$ cat src/rtl/dfx_axil_reg_responder.sv
// AXI4-Lite register responder for the DFX partition slave port: ID, MCU control/status,
// decode-error counter and a scratch bank; unmapped offsets complete with DECERR.
module dfx_axil_reg_responder #(
    parameter int          NUM_SCRATCH  = 4,
    parameter int          WINDOW_BITS  = 12,
    parameter logic [31:0] ID_VALUE     = 32'hDF00_0001,
    parameter logic [31:0] CTRL_RESET   = 32'h0,
    parameter int          ERRCNT_WIDTH = 16
) (
    input  logic        AxiBusClock,
    input  logic        xAxiBusReset,
    input  logic [31:0] xPcieToDfx_AXI_awaddr,
    input  logic [2:0]  xPcieToDfx_AXI_awprot,
    input  logic        xPcieToDfx_AXI_awvalid,
    output logic        xPcieToDfx_AXI_awready,
    input  logic [31:0] xPcieToDfx_AXI_wdata,
    input  logic [3:0]  xPcieToDfx_AXI_wstrb,
    input  logic        xPcieToDfx_AXI_wvalid,
    output logic        xPcieToDfx_AXI_wready,
    output logic [1:0]  xPcieToDfx_AXI_bresp,
    output logic        xPcieToDfx_AXI_bvalid,
    input  logic        xPcieToDfx_AXI_bready,
    input  logic [31:0] xPcieToDfx_AXI_araddr,
    input  logic [2:0]  xPcieToDfx_AXI_arprot,
    input  logic        xPcieToDfx_AXI_arvalid,
    output logic        xPcieToDfx_AXI_arready,
    output logic [31:0] xPcieToDfx_AXI_rdata,
    output logic [1:0]  xPcieToDfx_AXI_rresp,
    output logic        xPcieToDfx_AXI_rvalid,
    input  logic        xPcieToDfx_AXI_rready,
    output logic [31:0] sMcuInputControl,
    input  logic [31:0] sMcuOutputControl
);

    localparam logic [1:0]              RESP_OKAY   = 2'b00;
    localparam logic [1:0]              RESP_DECERR = 2'b11;
    localparam logic [ERRCNT_WIDTH-1:0] ERRCNT_MAX  = '1;
    localparam logic [31:0]             WORD_LIMIT  = 32'(NUM_SCRATCH) + 32'd4;

    logic                    aw_held, w_held;
    logic [31:0]             aw_addr_q, w_data_q;
    logic [3:0]              w_strb_q;
    logic                    bvalid, rvalid;
    logic [1:0]              bresp, rresp;
    logic [31:0]             rdata;
    logic [31:0]             ctrl;
    logic [31:0]             scratch [NUM_SCRATCH];
    logic [ERRCNT_WIDTH-1:0] errcnt;

    logic        aw_hs, w_hs, wr_fire, ar_hs;
    logic [31:0] wr_addr, wr_data, wr_word, rd_word;
    logic [3:0]  wr_strb;
    logic        wr_hit, rd_hit, errcnt_clear;
    logic [1:0]  err_inc;
    logic [31:0] rd_value;
    logic        unused_bits;

    function automatic logic [31:0] word_index(input logic [31:0] addr);
        logic [WINDOW_BITS-1:0] off;
        off = addr[WINDOW_BITS-1:0];
        return 32'(off >> 2);
    endfunction

    function automatic logic [31:0] byte_merge(input logic [31:0] old_val,
                                               input logic [31:0] new_val,
                                               input logic [3:0]  strb);
        logic [31:0] res;
        res = old_val;
        for (int b = 0; b < 4; b++) begin
            if (strb[b]) res[8*b +: 8] = new_val[8*b +: 8];
        end
        return res;
    endfunction

    function automatic logic [ERRCNT_WIDTH-1:0] sat_add(input logic [ERRCNT_WIDTH-1:0] cnt,
                                                        input logic [1:0] inc);
        logic [ERRCNT_WIDTH+1:0] sum;
        sum = {2'b00, cnt} + {{ERRCNT_WIDTH{1'b0}}, inc};
        if (sum > {2'b00, ERRCNT_MAX}) return ERRCNT_MAX;
        return sum[ERRCNT_WIDTH-1:0];
    endfunction

    assign unused_bits = ^{xPcieToDfx_AXI_awprot, xPcieToDfx_AXI_arprot,
                           xPcieToDfx_AXI_awaddr, xPcieToDfx_AXI_araddr};

    assign xPcieToDfx_AXI_awready = !aw_held && !bvalid;
    assign xPcieToDfx_AXI_wready  = !w_held && !bvalid;
    assign xPcieToDfx_AXI_arready = !rvalid;
    assign xPcieToDfx_AXI_bvalid  = bvalid;
    assign xPcieToDfx_AXI_bresp   = bresp;
    assign xPcieToDfx_AXI_rvalid  = rvalid;
    assign xPcieToDfx_AXI_rresp   = rresp;
    assign xPcieToDfx_AXI_rdata   = rdata;
    assign sMcuInputControl       = ctrl;

    assign aw_hs = xPcieToDfx_AXI_awvalid && xPcieToDfx_AXI_awready;
    assign w_hs  = xPcieToDfx_AXI_wvalid && xPcieToDfx_AXI_wready;
    assign ar_hs = xPcieToDfx_AXI_arvalid && xPcieToDfx_AXI_arready;

    // A write commits in the cycle where both halves are available, held or arriving now.
    assign wr_fire = (aw_held || aw_hs) && (w_held || w_hs);
    assign wr_addr = aw_held ? aw_addr_q : xPcieToDfx_AXI_awaddr;
    assign wr_data = w_held ? w_data_q : xPcieToDfx_AXI_wdata;
    assign wr_strb = w_held ? w_strb_q : xPcieToDfx_AXI_wstrb;
    assign wr_word = word_index(wr_addr);
    assign rd_word = word_index(xPcieToDfx_AXI_araddr);
    assign wr_hit  = wr_word < WORD_LIMIT;

    assign errcnt_clear = wr_fire && (wr_word == 32'd3) && (|wr_strb);
    assign err_inc      = {1'b0, wr_fire && !wr_hit} + {1'b0, ar_hs && !rd_hit};

    always_comb begin
        rd_value = '0;
        rd_hit   = 1'b1;
        case (rd_word)
            32'd0:   rd_value = ID_VALUE;
            32'd1:   rd_value = ctrl;
            32'd2:   rd_value = sMcuOutputControl;
            32'd3:   rd_value[ERRCNT_WIDTH-1:0] = errcnt;
            default: begin
                rd_hit = 1'b0;
                for (int i = 0; i < NUM_SCRATCH; i++) begin
                    if (rd_word == 32'(i) + 32'd4) begin
                        rd_value = scratch[i];
                        rd_hit   = 1'b1;
                    end
                end
            end
        endcase
    end

    always_ff @(posedge AxiBusClock) begin
        if (xAxiBusReset) begin
            aw_held <= 1'b0;
            w_held  <= 1'b0;
            bvalid  <= 1'b0;
            bresp   <= RESP_OKAY;
            rvalid  <= 1'b0;
            rresp   <= RESP_OKAY;
            rdata   <= '0;
            ctrl    <= CTRL_RESET;
            errcnt  <= '0;
            for (int i = 0; i < NUM_SCRATCH; i++) scratch[i] <= '0;
        end else begin
            if (wr_fire) begin
                aw_held <= 1'b0;
                w_held  <= 1'b0;
                bvalid  <= 1'b1;
                bresp   <= wr_hit ? RESP_OKAY : RESP_DECERR;
            end else begin
                if (aw_hs) aw_held <= 1'b1;
                if (w_hs) w_held <= 1'b1;
                if (bvalid && xPcieToDfx_AXI_bready) bvalid <= 1'b0;
            end

            if (wr_fire && wr_word == 32'd1) ctrl <= byte_merge(ctrl, wr_data, wr_strb);
            for (int i = 0; i < NUM_SCRATCH; i++) begin
                if (wr_fire && wr_word == 32'(i) + 32'd4)
                    scratch[i] <= byte_merge(scratch[i], wr_data, wr_strb);
            end

            if (errcnt_clear) errcnt <= '0;
            else errcnt <= sat_add(errcnt, err_inc);

            // Read value comes from pre-write state, so a same-edge write is not visible.
            if (ar_hs) begin
                rvalid <= 1'b1;
                rdata  <= rd_value;
                rresp  <= rd_hit ? RESP_OKAY : RESP_DECERR;
            end else if (rvalid && xPcieToDfx_AXI_rready) begin
                rvalid <= 1'b0;
            end
        end
    end

    always_ff @(posedge AxiBusClock) begin
        if (aw_hs) aw_addr_q <= xPcieToDfx_AXI_awaddr;
        if (w_hs) begin
            w_data_q <= xPcieToDfx_AXI_wdata;
            w_strb_q <= xPcieToDfx_AXI_wstrb;
        end
    end

endmodule

$ cat config.mk
export PLATFORM = asap7
export DESIGN_NAME = dfx_axil_reg_responder
export DESIGN_NICKNAME = d
export VERILOG_FILES = /design/src/rtl/dfx_axil_reg_responder.sv
export SDC_FILE = /design/constraint.sdc
export NUM_CORES = 1
export LEC_CHECK = 0
export ABC_AREA = 1
export ABC_CLOCK_PERIOD_IN_PS = 940
export BUFFER_PORTS_ARGS = -buffer_cell BUFx4_ASAP7_75t_R
export CORE_UTILIZATION = 55
export CORNER = WC
export DETAILED_ROUTE_END_ITERATION = 7
export GPL_TIMING_DRIVEN = 1
export HOLD_SLACK_MARGIN = 6.0
export PLACE_DENSITY = 0.78
export RECOVER_POWER = 100
export SETUP_SLACK_MARGIN = 10.0
export SLEW_MARGIN = 15
export SYNTH_ARGS = -nofsm -noshare
export SYNTH_HDL_FRONTEND = slang
export SYNTH_SLANG_ARGS = --single-unit
$ cat constraint.sdc
# times in ps, capacitances in fF
create_clock -name AxiBusClock -period 940 [get_ports AxiBusClock]
set_input_delay 0 -clock AxiBusClock [delete_from_list [all_inputs] [get_ports AxiBusClock]]
set_output_delay 0 -clock AxiBusClock [all_outputs]
set_load 10 [all_outputs]
# After elaboration in Yosys (flattened, before gate mapping)
# Memories as Yosys holds them, arrays and structs flattened.
# Index checks and enable logic that the tools add are counted.
# totals
mem_bits_rw	128
in_bits	145
output_inout_bits	73
wordCells	164
n_memories	1
reg_bits	136
# op_classes
add_sub_neg	2
reduce_logical	36
n_bitwise	4
n_lt_le_gt_ge	2
eq_ne	13
mux	91
# mem_list
memory	depth	word_bits	read_ports	rd_clocked_by_memory_dff	write_ports	line	rtl
scratch	4	32	4	0	4	47	logic [31:0] scratch [NUM_SCRATCH];
# op_table
cell	n
$mux W8	48
$mux W32	9
$pmux W16 S4	2
$eq A10 B3 Y1 const B	8
$logic_not A32 Y1	1
$mux W16	2
$eq A10 B2 Y1 const B	3
$mux W1	26
$eq A10 B1 Y1 const B	2
$add A16 B2 Y17	1
$gt A17 B16 Y1 const B	1
$logic_and A1 B1 Y1	17
$mux W12	1
$lt A10 B4 Y1 const B	1
$reduce_and A2 Y1	4
$reduce_or A4 Y1	2
$logic_not A1 Y1	6
$mux W2	2
$mux W4	1
$or A1 B1 Y1	4
$reduce_bool A2 Y1	2
$reduce_or A2 Y1	2
$add A1 B1 Y2	1
$logic_or A1 B1 Y1	2

# Longest topological paths before layout
# Gate-level depths: netlist of run 1.
# depth
word_depth	15
depth_mapped	18
mapped_depth_nobuf	18

# Worst setup path before layout of run 1
# Ideal clock, no wire load.
# synth_timing
kind	register -> register
startpoint	reg rvalid, in the netlist xPcieToDfx_AXI_rvalid
endpoint	reg errcnt[0]
setup_ps	29.9
arrival_time_ps	642.5
stages_incl_launch_ff	14
path_slack_ps	267.6
n_path_buf	1
path_cell_list	DFFHQNx1 > AND2x2 > AND3x1 > NAND3x1 > INVx2 > FAx1 > INVx1 > AND3x1 > NAND2x1 > NOR2x1 > AND3x1 > NAND2x1 > BUFx2 > AOI21x1
# synth_via
elab_chain_len	10
# synth_lines
item	line	rtl
start: declaration	43	logic bvalid, rvalid;
start signal: assignment	138	rvalid <= 1'b0;
start signal: assignment	167	rvalid <= 1'b1;
start signal: assignment	171	rvalid <= 1'b0;
$logic_not A1 Y1 (*)	88	assign xPcieToDfx_AXI_arready = !rvalid;
$logic_and A1 B1 Y1 (*)	98	assign ar_hs = xPcieToDfx_AXI_arvalid && xPcieToDfx_AXI_arready;
$logic_and A1 B1 Y1 (*)	110	assign err_inc = {1'b0, wr_fire && !wr_hit} + {1'b0, ar_hs && !rd_hit};
$add A1 B1 Y2 (*)	110	
$add A16 B2 Y17 (*)	78	sum = {2'b00, cnt} + {{ERRCNT_WIDTH{1'b0}}, inc};
$gt A17 B16 Y1	79	if (sum > {2'b00, ERRCNT_MAX}) return ERRCNT_MAX;
$mux W1	79	
$mux W1	162	if (errcnt_clear) errcnt <= '0;
$mux W1	133	if (xAxiBusReset) begin
$mux W16 (*)	80	return sum[ERRCNT_WIDTH-1:0];
end signal: assignment	163	else errcnt <= sat_add(errcnt, err_inc);
end: declaration	48	logic [ERRCNT_WIDTH-1:0] errcnt;
# Mark *: on every way between the ends. The rest lies on a longest branch, timed or not. The select of a mux whose other input is x is not followed.
# A chain may end at the register's enable or synchronous reset.

# Worst setup path after layout of run 1
# layout_timing
startpoint	reg aw_held
endpoint	reg errcnt[6]
# layout_via
elab_chain_len	13
word_cells_on_any_way	20
classes_between	add/sub (2); order compare (2); eq/ne (1); mux (5); reduce/logical (10)
# layout_lines
item	line	rtl
start: declaration	40	logic aw_held, w_held;
start signal: assignment	134	aw_held <= 1'b0;
start signal: assignment	146	aw_held <= 1'b0;
start signal: assignment	151	if (aw_hs) aw_held <= 1'b1;
branches (longest 13 deep; another with $add A16 B2 Y17)	n/a	
# Parallel ways; which one is timed is not known. The select of a mux whose other input is x is not followed.

==> results of run 1 <==
-- placed cells by master (no fill, tap or decap), drive strengths merged, types with 22 or more instances in the layout --
master	count
AND2	39
AND3	22
AO21	109
AOI21	88
AOI22	24
BUF	578
DFFHQN	260
INV	155
NAND2	158
NAND3	103
NOR2	168
OA21	29
OAI21	181
OR4	43
-- how the worst max path moves through the flow --
stage | endpoint | slack [ps] | cells after the start
6_report | errcnt[6]$_SDFF_PP0_ | 82 | 15
5_1_grt | errcnt[6]$_SDFF_PP0_ | 49 | 15
4_1_cts | errcnt[6]$_SDFF_PP0_ | 114 | 15
3_5_place_dp | errcnt[11]$_SDFF_PP0_ | 125 | 15
3_3_place_gp | errcnt[4]$_SDFF_PP0_ | 140 | 15
2_1_floorplan | errcnt[0]$_SDFF_PP0_ | 268 | 13
-- routing by layer --
layer / vias to the layer above / wire length [um]
M5: 0 / 92
M2: 8409 / 1910
M6: 0 / 0
M1: 6060 / -
M7: - / 0
M4: 128 / 572
M3: 968 / 2270
-- cells in the mapped netlist, drive strengths merged --
cell type	instances
AND4	12
DFFHQN	260
OA221	3
OR2	5
BUF	114
AND2	39
XNOR2	1
OAI22	5
FA	1
AND3	22
AOI221	2
OR3	6
AOI21	88
AOI22	24
AO21	109
NAND3	103
NAND2	158
NOR2	168
OA21	29
OR4	43
XOR2	7
INV	155
OAI21	181
NOR3	14
AND5	2
OA211	7
-- state kept, by name, indices dropped and copies added, names as in the netlist --
signal and count:
xPcieToDfx_AXI_rresp 1, w_strb_q 4, xPcieToDfx_AXI_rdata 32, w_held 1, w_data_q 32, aw_held 1
errcnt 16, xPcieToDfx_AXI_rvalid 1, xPcieToDfx_AXI_bresp 1, aw_addr_q 10, xPcieToDfx_AXI_bvalid 1, scratch 128
sMcuInputControl 32
-- timing repair --
action                    4_1_cts  5_1_grt
hold buffers                  314        1
setup buffers                   0        0
resized for setup               0        0
hold endpoints to repair      235        2
-- through the flow --
step | util [%] | instances
after floorplan | - | 1558
final | 67.4 | 2164
after global routing | 67.4 | 2164
after detailed placement | 59.3 | 1783
after global placement | 59.3 | 1781
after CTS | 67.9 | 2157
-- cell families (layout without fill, tap and decap cells) --
kind of cell,Yosys count,count (layout),synth area share (%)
adders and majority gates,1,1,0.100
buffers and inverters,269,733,7.99
xor gates and xnor gates,8,8,0.628
AOI/OAI and AO/OA,448,448,24.5
DFF,260,260,37.1
and+or+nand+nor,572,572,29.7
-- worst reg2reg max path, stage delays in order, from the launching register on --
cell and delay (ps):
DFFHQNx1 130, INVx1 80, AND3x1 64, NOR2x1 28, NOR2x1 19, AO21x1 28
INVx1 30, FAx1 76, INVx1 28, AND3x1 41, NAND2x1 29, NOR2x1 46
AND3x1 45, NAND2x1 112, OA21x2 69, NOR2x1 16
-- power breakdown --
part           switching [W]  total (W)  internal (W)  leakage, nW
Sequential        0.00000860   0.000284      0.000275          683
Combinational      0.0000647   0.000116     0.0000490         2280
Clock              0.0000932   0.000221      0.000128          152
-- cell type report --
type	count	area, sq um	area share, %
Multi-Input combinational cell	1029	112	45.0
Sequential cell	260	75.8	30.5
Inverter	155	6.95	2.80
Tap cell	142	4.14	1.67
Clock buffer	60	8.49	3.42
Timing Repair Buffer	518	41.2	16.6
==> flow_summary_export.csv, run 1 <==
group,metric,value,unit
global_routing,overflow,0,
global_routing,grtUsagem4,3.27,%
sta,hold_ws,11.5,ps
status,outcome,"finished with violations",
clock_network,cts.clk_slew.worst_paths,22,ps
critical_path,crit_fanout,15,
finish,n_fill_cell,1877,
logic_synthesis,synth-seq-area-share,37.1,%
critical_path,cp_slowest_cell,"DFFHQNx1",
floorplan,num_rows,71,
logic_synthesis,syn_inst,1558,
finish,num_antenna_cells,0,
hold_path,hp-start,"sMcuOutputControl[5]",
floorplan,start_util,55.4,%
sta,rsz0062_at_grt,"false",
logic_synthesis,syn_nets,1704,
critical_path,rrSetupSlack,82,ps
detailed_routing,wire_per_inst,2.24,um
critical_path,r2r-start,"aw_held$_SDFFE_PP0P_",
sta,hold_viol,0,
critical_path,cp.required,1058,ps
finish,finish.net_count,2144,
status,violations,"max-slew violations",
logic_synthesis,synth_top_cell_by_area,"DFFHQNx1",
logic_synthesis,ys_ff_latch,260,
sta,fmax,1170,MHz
clock_network,clock_latency,136,ps
sta,period_needed,858,ps
hold_path,hold_depth,7,
critical_path,cp_common_cell,"NOR2x1",
power,p_leak,3120,nW
floorplan,core_area,369,sq um
clock_network,cts_sinks,260,
placement,io_buffers,167,
critical_path,cp-start-kind,"register",
clock_network,cts_tree,"done",
global_routing,m3_usage,25.3,%
floorplan,die_w,21.3,um
sta,maxSlewHeadroom,-53.8,%
placement,pre_cts_slack,125,ps
sta,worst_pin_slew,492,ps
detailed_routing,drtAntennaViolNets,0,
critical_path,r2r-end,"errcnt[6]$_SDFF_PP0_",
finish,area_growth,21.6,%
critical_path,crit_type,"register to register",
critical_path,crit_chain,"INVx1 > AND3x1 > NOR2x1 > NOR2x1 > AO21x1 > INVx1 > FAx1 > INVx1 > AND3x1 > NAND2x1 > NOR2x1 > AND3x1 > NAND2x1 > OA21x2 > NOR2x1",
placement,place_area,219,sq um
sta,fin_crit_sh,91.3,%
clock_network,clk_path_buf_depth,3,
hold_path,min_to,"xPcieToDfx_AXI_rdata[5]$_SDFFE_PP0P_",
clock_network,cts_buffers,34,
logic_synthesis,ys_warn_count,1,
sta,fin_ws,82.1,ps
sta,skew,9.99,ps
critical_path,crit_start,"aw_held$_SDFFE_PP0P_",
logic_synthesis,synth_area_per_cell,0.131,sq um
power,finalPower,0.000621,W
detailed_routing,vias,15600,
floorplan,boundaryPins,218,
sta,drv_slew,145,
placement,globalplace.congestion,0.592,
global_routing,grt_pass1_wl,7600,um
detailed_routing,via_per_inst,7.19,
logic_synthesis,netlist_area,204,sq um
run,drv_cap,0,
hold_path,hold_class,"input pin to register",
power,ir_drop,0.945,mV
clock_network,ctsRootBufferMaster,"BUFx4",
critical_path,critical_path_buf_inv_count,3,
critical_path,cp.arrival,975,ps
global_routing,grt_pass1_vias,14600,
finish,final_area,248,sq um
sta,finalSetupTns,0,ps
finish,drive_gt1_share,34.0,%
detailed_routing,drcViolationCount,0,
logic_synthesis,ys_types,36,
detailed_routing,firstDrtPassIters,4,
power,p_per_area,2500,nW/um^2
sta,final-setup-viol-count,0,
detailed_routing,dr.first_iter.drc_count,341,
critical_path,max_stage_delay,130,ps
critical_path,endpoint_kind,"register",
floorplan,fp.dieH,21.3,um
global_routing,grt_max_degree,74,
floorplan,die-area,452,sq um
detailed_routing,finalWirelength,4840,um
global_routing,gr-usage-m2,32.3,%
placement,place.detailed.hpwl,3310,um
logic_synthesis,synth.area.top_cells,"DFFHQNx1 (37%), OAI21x1 (10%), NAND3x1 (8.1%)",
global_routing,grt_util_all_layers,12.9,%
critical_path,crit_family,"simple AND/OR/NAND/NOR gates",
logic_synthesis,synth_top_area_share,37.1,%
global_routing,busiest_layer,"M2",
critical_path,r2r_cells,15,
clock_network,htree_levels,2,
Note: power is estimated with default switching activity, not from simulation.
==> run 2: changes to the inputs <==
- CORE_UTILIZATION: 55 -> 35
- PLACE_DENSITY: 0.78 -> 0.51
==> flow_summary_export.csv, run 2 (synthesis results as in run 1) <==
group,metric,value,unit
placement,place.detailed.hpwl,3750,um
sta,skew,10.7,ps
critical_path,max_stage_delay,107,ps
floorplan,die_w,26.2,um
detailed_routing,wire_per_inst,2.48,um
global_routing,grt_pass1_vias,13900,
global_routing,overflow,0,
status,outcome,"finished with violations",
finish,fin_util,42.5,%
detailed_routing,vias,15000,
finish,fin_cells,2141,
power,p_leak,3050,nW
floorplan,die-area,684,sq um
finish,seq_area,75.8,sq um
clock_network,htree_levels,1,
floorplan,core_area,579,sq um
sta,maxSlewHeadroom,-26.3,%
critical_path,crit_fanout,15,
detailed_routing,firstDrtPassIters,3,
sta,fin_ws,152,ps
detailed_routing,via_per_inst,6.99,
finish,largest_reg_flops,128,
sta,finalSetupTns,0,ps
global_routing,grt_pass1_wl,7950,um
finish,num_antenna_cells,0,
power,ir_drop,1.46,mV
sta,period_needed,788,ps
finish,drive_gt1_share,32.0,%
sta,final-setup-viol-count,0,
detailed_routing,finalWirelength,5310,um
placement,io_buffers,167,
global_routing,grt_util_all_layers,9.32,%
finish,area_growth,20.5,%
detailed_routing,drcViolationCount,0,
critical_path,cp_slowest_cell,"DFFHQNx3",
critical_path,rrSetupSlack,152,ps
floorplan,fp.dieH,26.2,um
power,finalPower,0.000634,W
sta,rsz0062_at_grt,"false",
detailed_routing,drtAntennaViolNets,0,
finish,n_fill_cell,3010,
critical_path,cp_common_cell,"INVx1",
critical_path,endpoint_kind,"register",
floorplan,start_util,35.3,%
placement,pre_cts_slack,137,ps
clock_network,postCtsSetupBuffers,0,
sta,fmax,1270,MHz
critical_path,crit_chain,"INVx1 > AOI21x1 > OR2x4 > AO21x1 > INVx1 > FAx1 > INVx1 > AND3x1 > NAND2x1 > NOR2x1 > AND3x1 > NAND2x1 > OA21x2 > NOR2x1",
critical_path,cp-start-kind,"register",
floorplan,boundaryPins,218,
finish,layout_commonest_cell,"BUFx2",
clock_network,cts_resized,0,
sta,drv_slew,181,
clock_network,cts_sinks,260,
clock_network,holdBufCountCts,287,
clock_network,cts.clk_slew.worst_paths,23,ps
finish,regMostFlops,"scratch",
status,violations,"max-slew violations",
clock_network,ctsRootBufferMaster,"BUFx8",
sta,fin_crit_sh,83.8,%
finish,finish.net_count,2098,
critical_path,cp.required,1035,ps
clock_network,clk_path_buf_depth,3,
floorplan,num_rows,89,
run,drv_cap,0,
clock_network,cts_buffers,18,
global_routing,grt_max_degree,71,
finish,multi_input_comb_area,112,sq um
critical_path,cp.arrival,883,ps
clock_network,cts_tree,"done",
clock_network,clock_latency,125,ps
hold_path,hold_class,"input pin to register",
placement,globalplace.congestion,0.556,
power,p_per_area,2580,nW/um^2
sta,hold_viol,0,
finish,mostFrequentLayoutCells,"BUFx2 (392), DFFHQNx1 (259), OAI21x1 (181)",
detailed_routing,dr.first_iter.drc_count,180,
placement,dp_cells,1821,
sta,worst_pin_slew,404,ps
critical_path,crit_type,"register to register",
[run 2: changes by cell type in the layout (fill, tap and decap cells not counted), sizes merged]
cell,before,now
INV,155,157
BUF,578,517
[run 2: path summary, 6_finish.rpt]
path | startpoint | depth (start not counted) | endpoint
setup / recovery | w_held$_SDFFE_PP0P_ | 14 | errcnt[4]$_SDFF_PP0_
hold / removal | sMcuOutputControl[3] | 7 | xPcieToDfx_AXI_rdata[3]$_SDFFE_PP0P_
hold reg to reg | scratch[0][8]$_SDFFCE_PN0P_ | 1 | scratch[0][8]$_SDFFCE_PN0P_
setup reg to reg | w_held$_SDFFE_PP0P_ | 14 | errcnt[4]$_SDFF_PP0_
[run 2: through the flow]
stage,hold slack (ps),instance area (sq um)
2_1_floorplan,12.7,204
3_3_place_gp,51.8,220
3_5_place_dp,52.0,220
4_1_cts,6.23,249
5_1_grt,7.25,246
6_report,10.9,246
[run 2: area by class of cell]
type	instances	share of cell area, %
Clock inverter	2	0.0770
Sequential cell	260	30.8
Inverter	155	2.79
Timing Repair Buffer	488	15.6
Clock buffer	29	3.20
Tap cell	178	2.11
Multi-Input combinational cell	1029	45.4
[run 2: where the power goes]
part | leakage, nW | internal, W | switching, W
Clock | 172 | 0.000139 | 0.0000972
Sequential | 683 | 0.000275 | 0.00000814
Combinational | 2200 | 0.0000476 | 0.0000647
Total | 3050 | 0.000461 | 0.000170
[run 2: layer usage]
metal	share of wire [%]	up-vias	global-route usage, %	routed length, um
M1	-	5955	-	-
M2	46	8327	24.3	2440
M3	45	610	17.8	2390
M4	7.3	82	2.25	388
M5	1.8	0	1.08	95
M6	0	0	0	0
M7	0	-	0	0
[run 2: worst max-delay path, delay by kind of cell, from the launching register on]
kind | cells | cell delay, ps
adder cells (fa/ha/maj) | 1 | 60
buffers and inverters | 3 | 114
AO/OA/AOI/OAI | 3 | 124
flip-flops | 1 | 107
AND/OR/NAND/NOR | 7 | 346
==> run 3: changes to the inputs <==
- ABC_AREA: 1 -> 0
- ABC_CLOCK_PERIOD_IN_PS: 940 -> 735
- clock period: 940 -> 735 ps (I/O delays scaled with it)
==> flow_summary_export.csv, run 3 <==
group,metric,value,unit
logic_synthesis,ys_ff_latch,260,
detailed_routing,finalWirelength,5890,um
clock_network,cts_buffers,17,
logic_synthesis,synthMostInstantiatedCell,"DFFHQNx1",
power,clkPwrFrac,34.3,%
sta,hold_viol,0,
critical_path,crit_family,"simple AND/OR/NAND/NOR gates",
detailed_routing,via_per_inst,7.84,
sta,worst_pin_slew,495,ps
sta,maxSlewHeadroom,-54.7,%
logic_synthesis,synth_top_area_share,37.7,%
floorplan,start_util,35.4,%
global_routing,grt_pass1_wl,8590,um
global_routing,overflow,0,
clock_network,clock_latency,121,ps
critical_path,path_depth,10,
placement,place.detailed.hpwl,4100,um
detailed_routing,dr.first_iter.drc_count,389,
global_routing,grt_pass1_vias,14200,
floorplan,die_w,26.0,um
status,outcome,"finished with violations",
critical_path,cp.arrival,776,ps
floorplan,core_area,568,sq um
critical_path,cp-start-kind,"register",
critical_path,crit_chain,"BUFx2 > OA21x2 > AOI221x1 > AND2x4 > FAx1 > OR4x1 > OR4x1 > OR3x1 > NAND2x1 > AND4x1",
logic_synthesis,synth_area_per_cell,0.125,sq um
sta,fmax,1470,MHz
logic_synthesis,syn_nets,1759,
logic_synthesis,ys_types,37,
finish,fin_util,41.5,%
sta,rsz0062_at_grt,"false",
logic_synthesis,syn_inst,1613,
floorplan,num_rows,88,
finish,layout_commonest_cell,"BUFx2",
run,drv_cap,0,
hold_path,hold_class,"input pin to register",
global_routing,gr-usage-m2,27.0,%
floorplan,die-area,675,sq um
finish,area_growth,17.2,%
critical_path,crit_type,"register to register",
logic_synthesis,netlist_area,201,sq um
detailed_routing,drcViolationCount,0,
logic_synthesis,synthArstFlopShare,0,%
detailed_routing,vias,16200,
detailed_routing,drtAntennaViolNets,0,
sta,final-setup-viol-count,0,
detailed_routing,firstDrtPassIters,4,
global_routing,grt_util_all_layers,10.2,%
power,p_int,0.000583,W
sta,period_needed,682,ps
power,ir_drop,1.28,mV
critical_path,r2r_cells,10,
finish,finish.net_count,2027,
power,p_leak,2970,nW
sta,skew,9.14,ps
logic_synthesis,ys_warn_count,1,
sta,fin_crit_sh,92.7,%
power,sw_frac_of_total,27.6,%
finish,regMostFlops,"scratch",
global_routing,grtUsagem4,2.94,%
critical_path,cp.required,829,ps
logic_synthesis,synth.area.top_cells,"DFFHQNx1 (38%), NOR2x1 (9.3%), AO21x1 (6.4%)",
global_routing,busiest_layer,"M2",
global_routing,m3_usage,18.6,%
clock_network,clk_path_buf_depth,3,
logic_synthesis,netlist_top_cells_count,"DFFHQNx1 (260), NOR2x1 (213), BUFx2 (176)",
clock_network,cts.clk_slew.worst_paths,23,ps
power,p_comb_share,20.1,%
power,p_switching,0.000223,W
finish,fin_cells,2065,
critical_path,endpoint_kind,"register",
finish,largest_reg_flops,128,
power,p_per_area,3430,nW/um^2
clock_network,cts_tree,"done",
clock_network,htree_levels,1,
logic_synthesis,synth-seq-area-share,37.7,%
finish,drive_gt1_share,37.5,%
clock_network,ctsRootBufferMaster,"BUFx8",
sta,drv_slew,46,
finish,mostFrequentLayoutCells,"BUFx2 (334), DFFHQNx1 (259), NOR2x1 (213)",
critical_path,cp_common_cell,"OR4x1",
critical_path,crit_fanout,10,
sta,finalSetupTns,0,ps
critical_path,critical_path_buf_inv_count,1,
hold_path,hold_depth,4,
power,pwr-share-seq,45.5,%
placement,place_area,212,sq um
finish,final_area,236,sq um
critical_path,max_stage_delay,114,ps
critical_path,cp_slowest_cell,"OR4x1",
finish,num_antenna_cells,0,
global_routing,grt_max_degree,106,
detailed_routing,wire_per_inst,2.85,um
logic_synthesis,synth_ff_type,"DFFHQNx1",
placement,globalplace.congestion,0.565,
floorplan,fp.dieH,26.0,um
status,violations,"max-slew violations",
placement,dp_cells,1797,
logic_synthesis,synth_top_cell_by_area,"DFFHQNx1",
clock_network,cts_sinks,260,
floorplan,boundaryPins,218,
placement,io_buffers,167,
-- run 3: cell types whose count changed after synthesis, moves of 35 or more --
cell     change
OA21x2      +77
AO32x1      +35
NAND2x1    -113
OA211x2     +40
NOR2x1      +53
AOI21x1     -81
AO21x1      +39
AND4x1      +44
OAI21x1    -170
NAND3x1     -95
OR3x1       +41
OR4x1       +70
BUFx2       +87
-- run 3: worst paths after layout --
check | startpoint | endpoint | slack (ps)
max | aw_held$_SDFFE_PP0P_ | errcnt[14]$_SDFF_PP0_ | 53
min | xPcieToDfx_AXI_arvalid | xPcieToDfx_AXI_rdata[16]$_SDFFE_PP0P_ | 11
max reg2reg | aw_held$_SDFFE_PP0P_ | errcnt[14]$_SDFF_PP0_ | 53
min reg2reg | sMcuInputControl[28]$_SDFFE_PP0P_ | sMcuInputControl[28]$_SDFFE_PP0P_ | 88
-- run 3: stage by stage --
step / total power, W / hold slack [ps] / setup slack, ps
floorplan: 0.000485 / 12.7 / 11.4
global placement: 0.000514 / 51.8 / 61.0
detailed placement: 0.000515 / 51.7 / 55.0
CTS: 0.000810 / 6.09 / 49.9
global route: 0.000829 / 6.55 / 24.0
finish: 0.000808 / 10.8 / 53.4
-- run 3: area by class of cell --
cell class              count  area [sq um]
repair buffers            438          36.3
fillers                  2921           332
flip-flops and latches    260          75.8
clock buffers              27          7.10
multi-input cells        1027           106
inverters                 137          6.04
well taps                 176          5.13
-- run 3: repair_timing --
| item | 4_1_cts | 5_1_grt |
|---|---|---|
| setup buffers | 0 | 0 |
| hold buffers | 232 | 1 |
| gates resized for setup | 0 | 0 |
| endpoints found under the hold margin | 158 | 2 |
-- run 3: power groups by stage --
stage                     combinational (W)  clock (W)  sequential, W
after floorplan                    0.000107          0       0.000378
after detailed placement           0.000136          0       0.000379
after global placement             0.000136          0       0.000378
after global routing               0.000171   0.000290       0.000369
after CTS                          0.000162   0.000280       0.000368
final                              0.000163   0.000278       0.000368
-- run 3: cell families after synthesis --
| kind of cell | after synthesis | synth area share, % |
|---|---|---|
| AOI/OAI and AO/OA | 449 | 24.9 |
| xor gates and xnor gates | 5 | 0.398 |
| adders and majority gates | 1 | 0.101 |
| buffers and inverters | 326 | 10.0 |
| DFF | 260 | 37.7 |
| and+or+nand+nor | 572 | 27.0 |
-- run 3: worst register-to-register path, stage delays in order (launching register included) --
cell      delay (ps)
DFFHQNx1          85
BUFx2             56
OA21x2            48
AOI221x1          32
AND2x4            42
FAx1              53
OR4x1             74
OR4x1            114
OR3x1             80
NAND2x1           23
AND4x1            49
-- run 3: metal layers --
| layer | wire length, um | share of wire (%) |
|---|---|---|
| M7 | 0 | 0 |
| M6 | 0 | 0 |
| M5 | 97 | 1.6 |
| M4 | 563 | 9.6 |
| M3 | 2570 | 44 |
| M2 | 2660 | 45 |
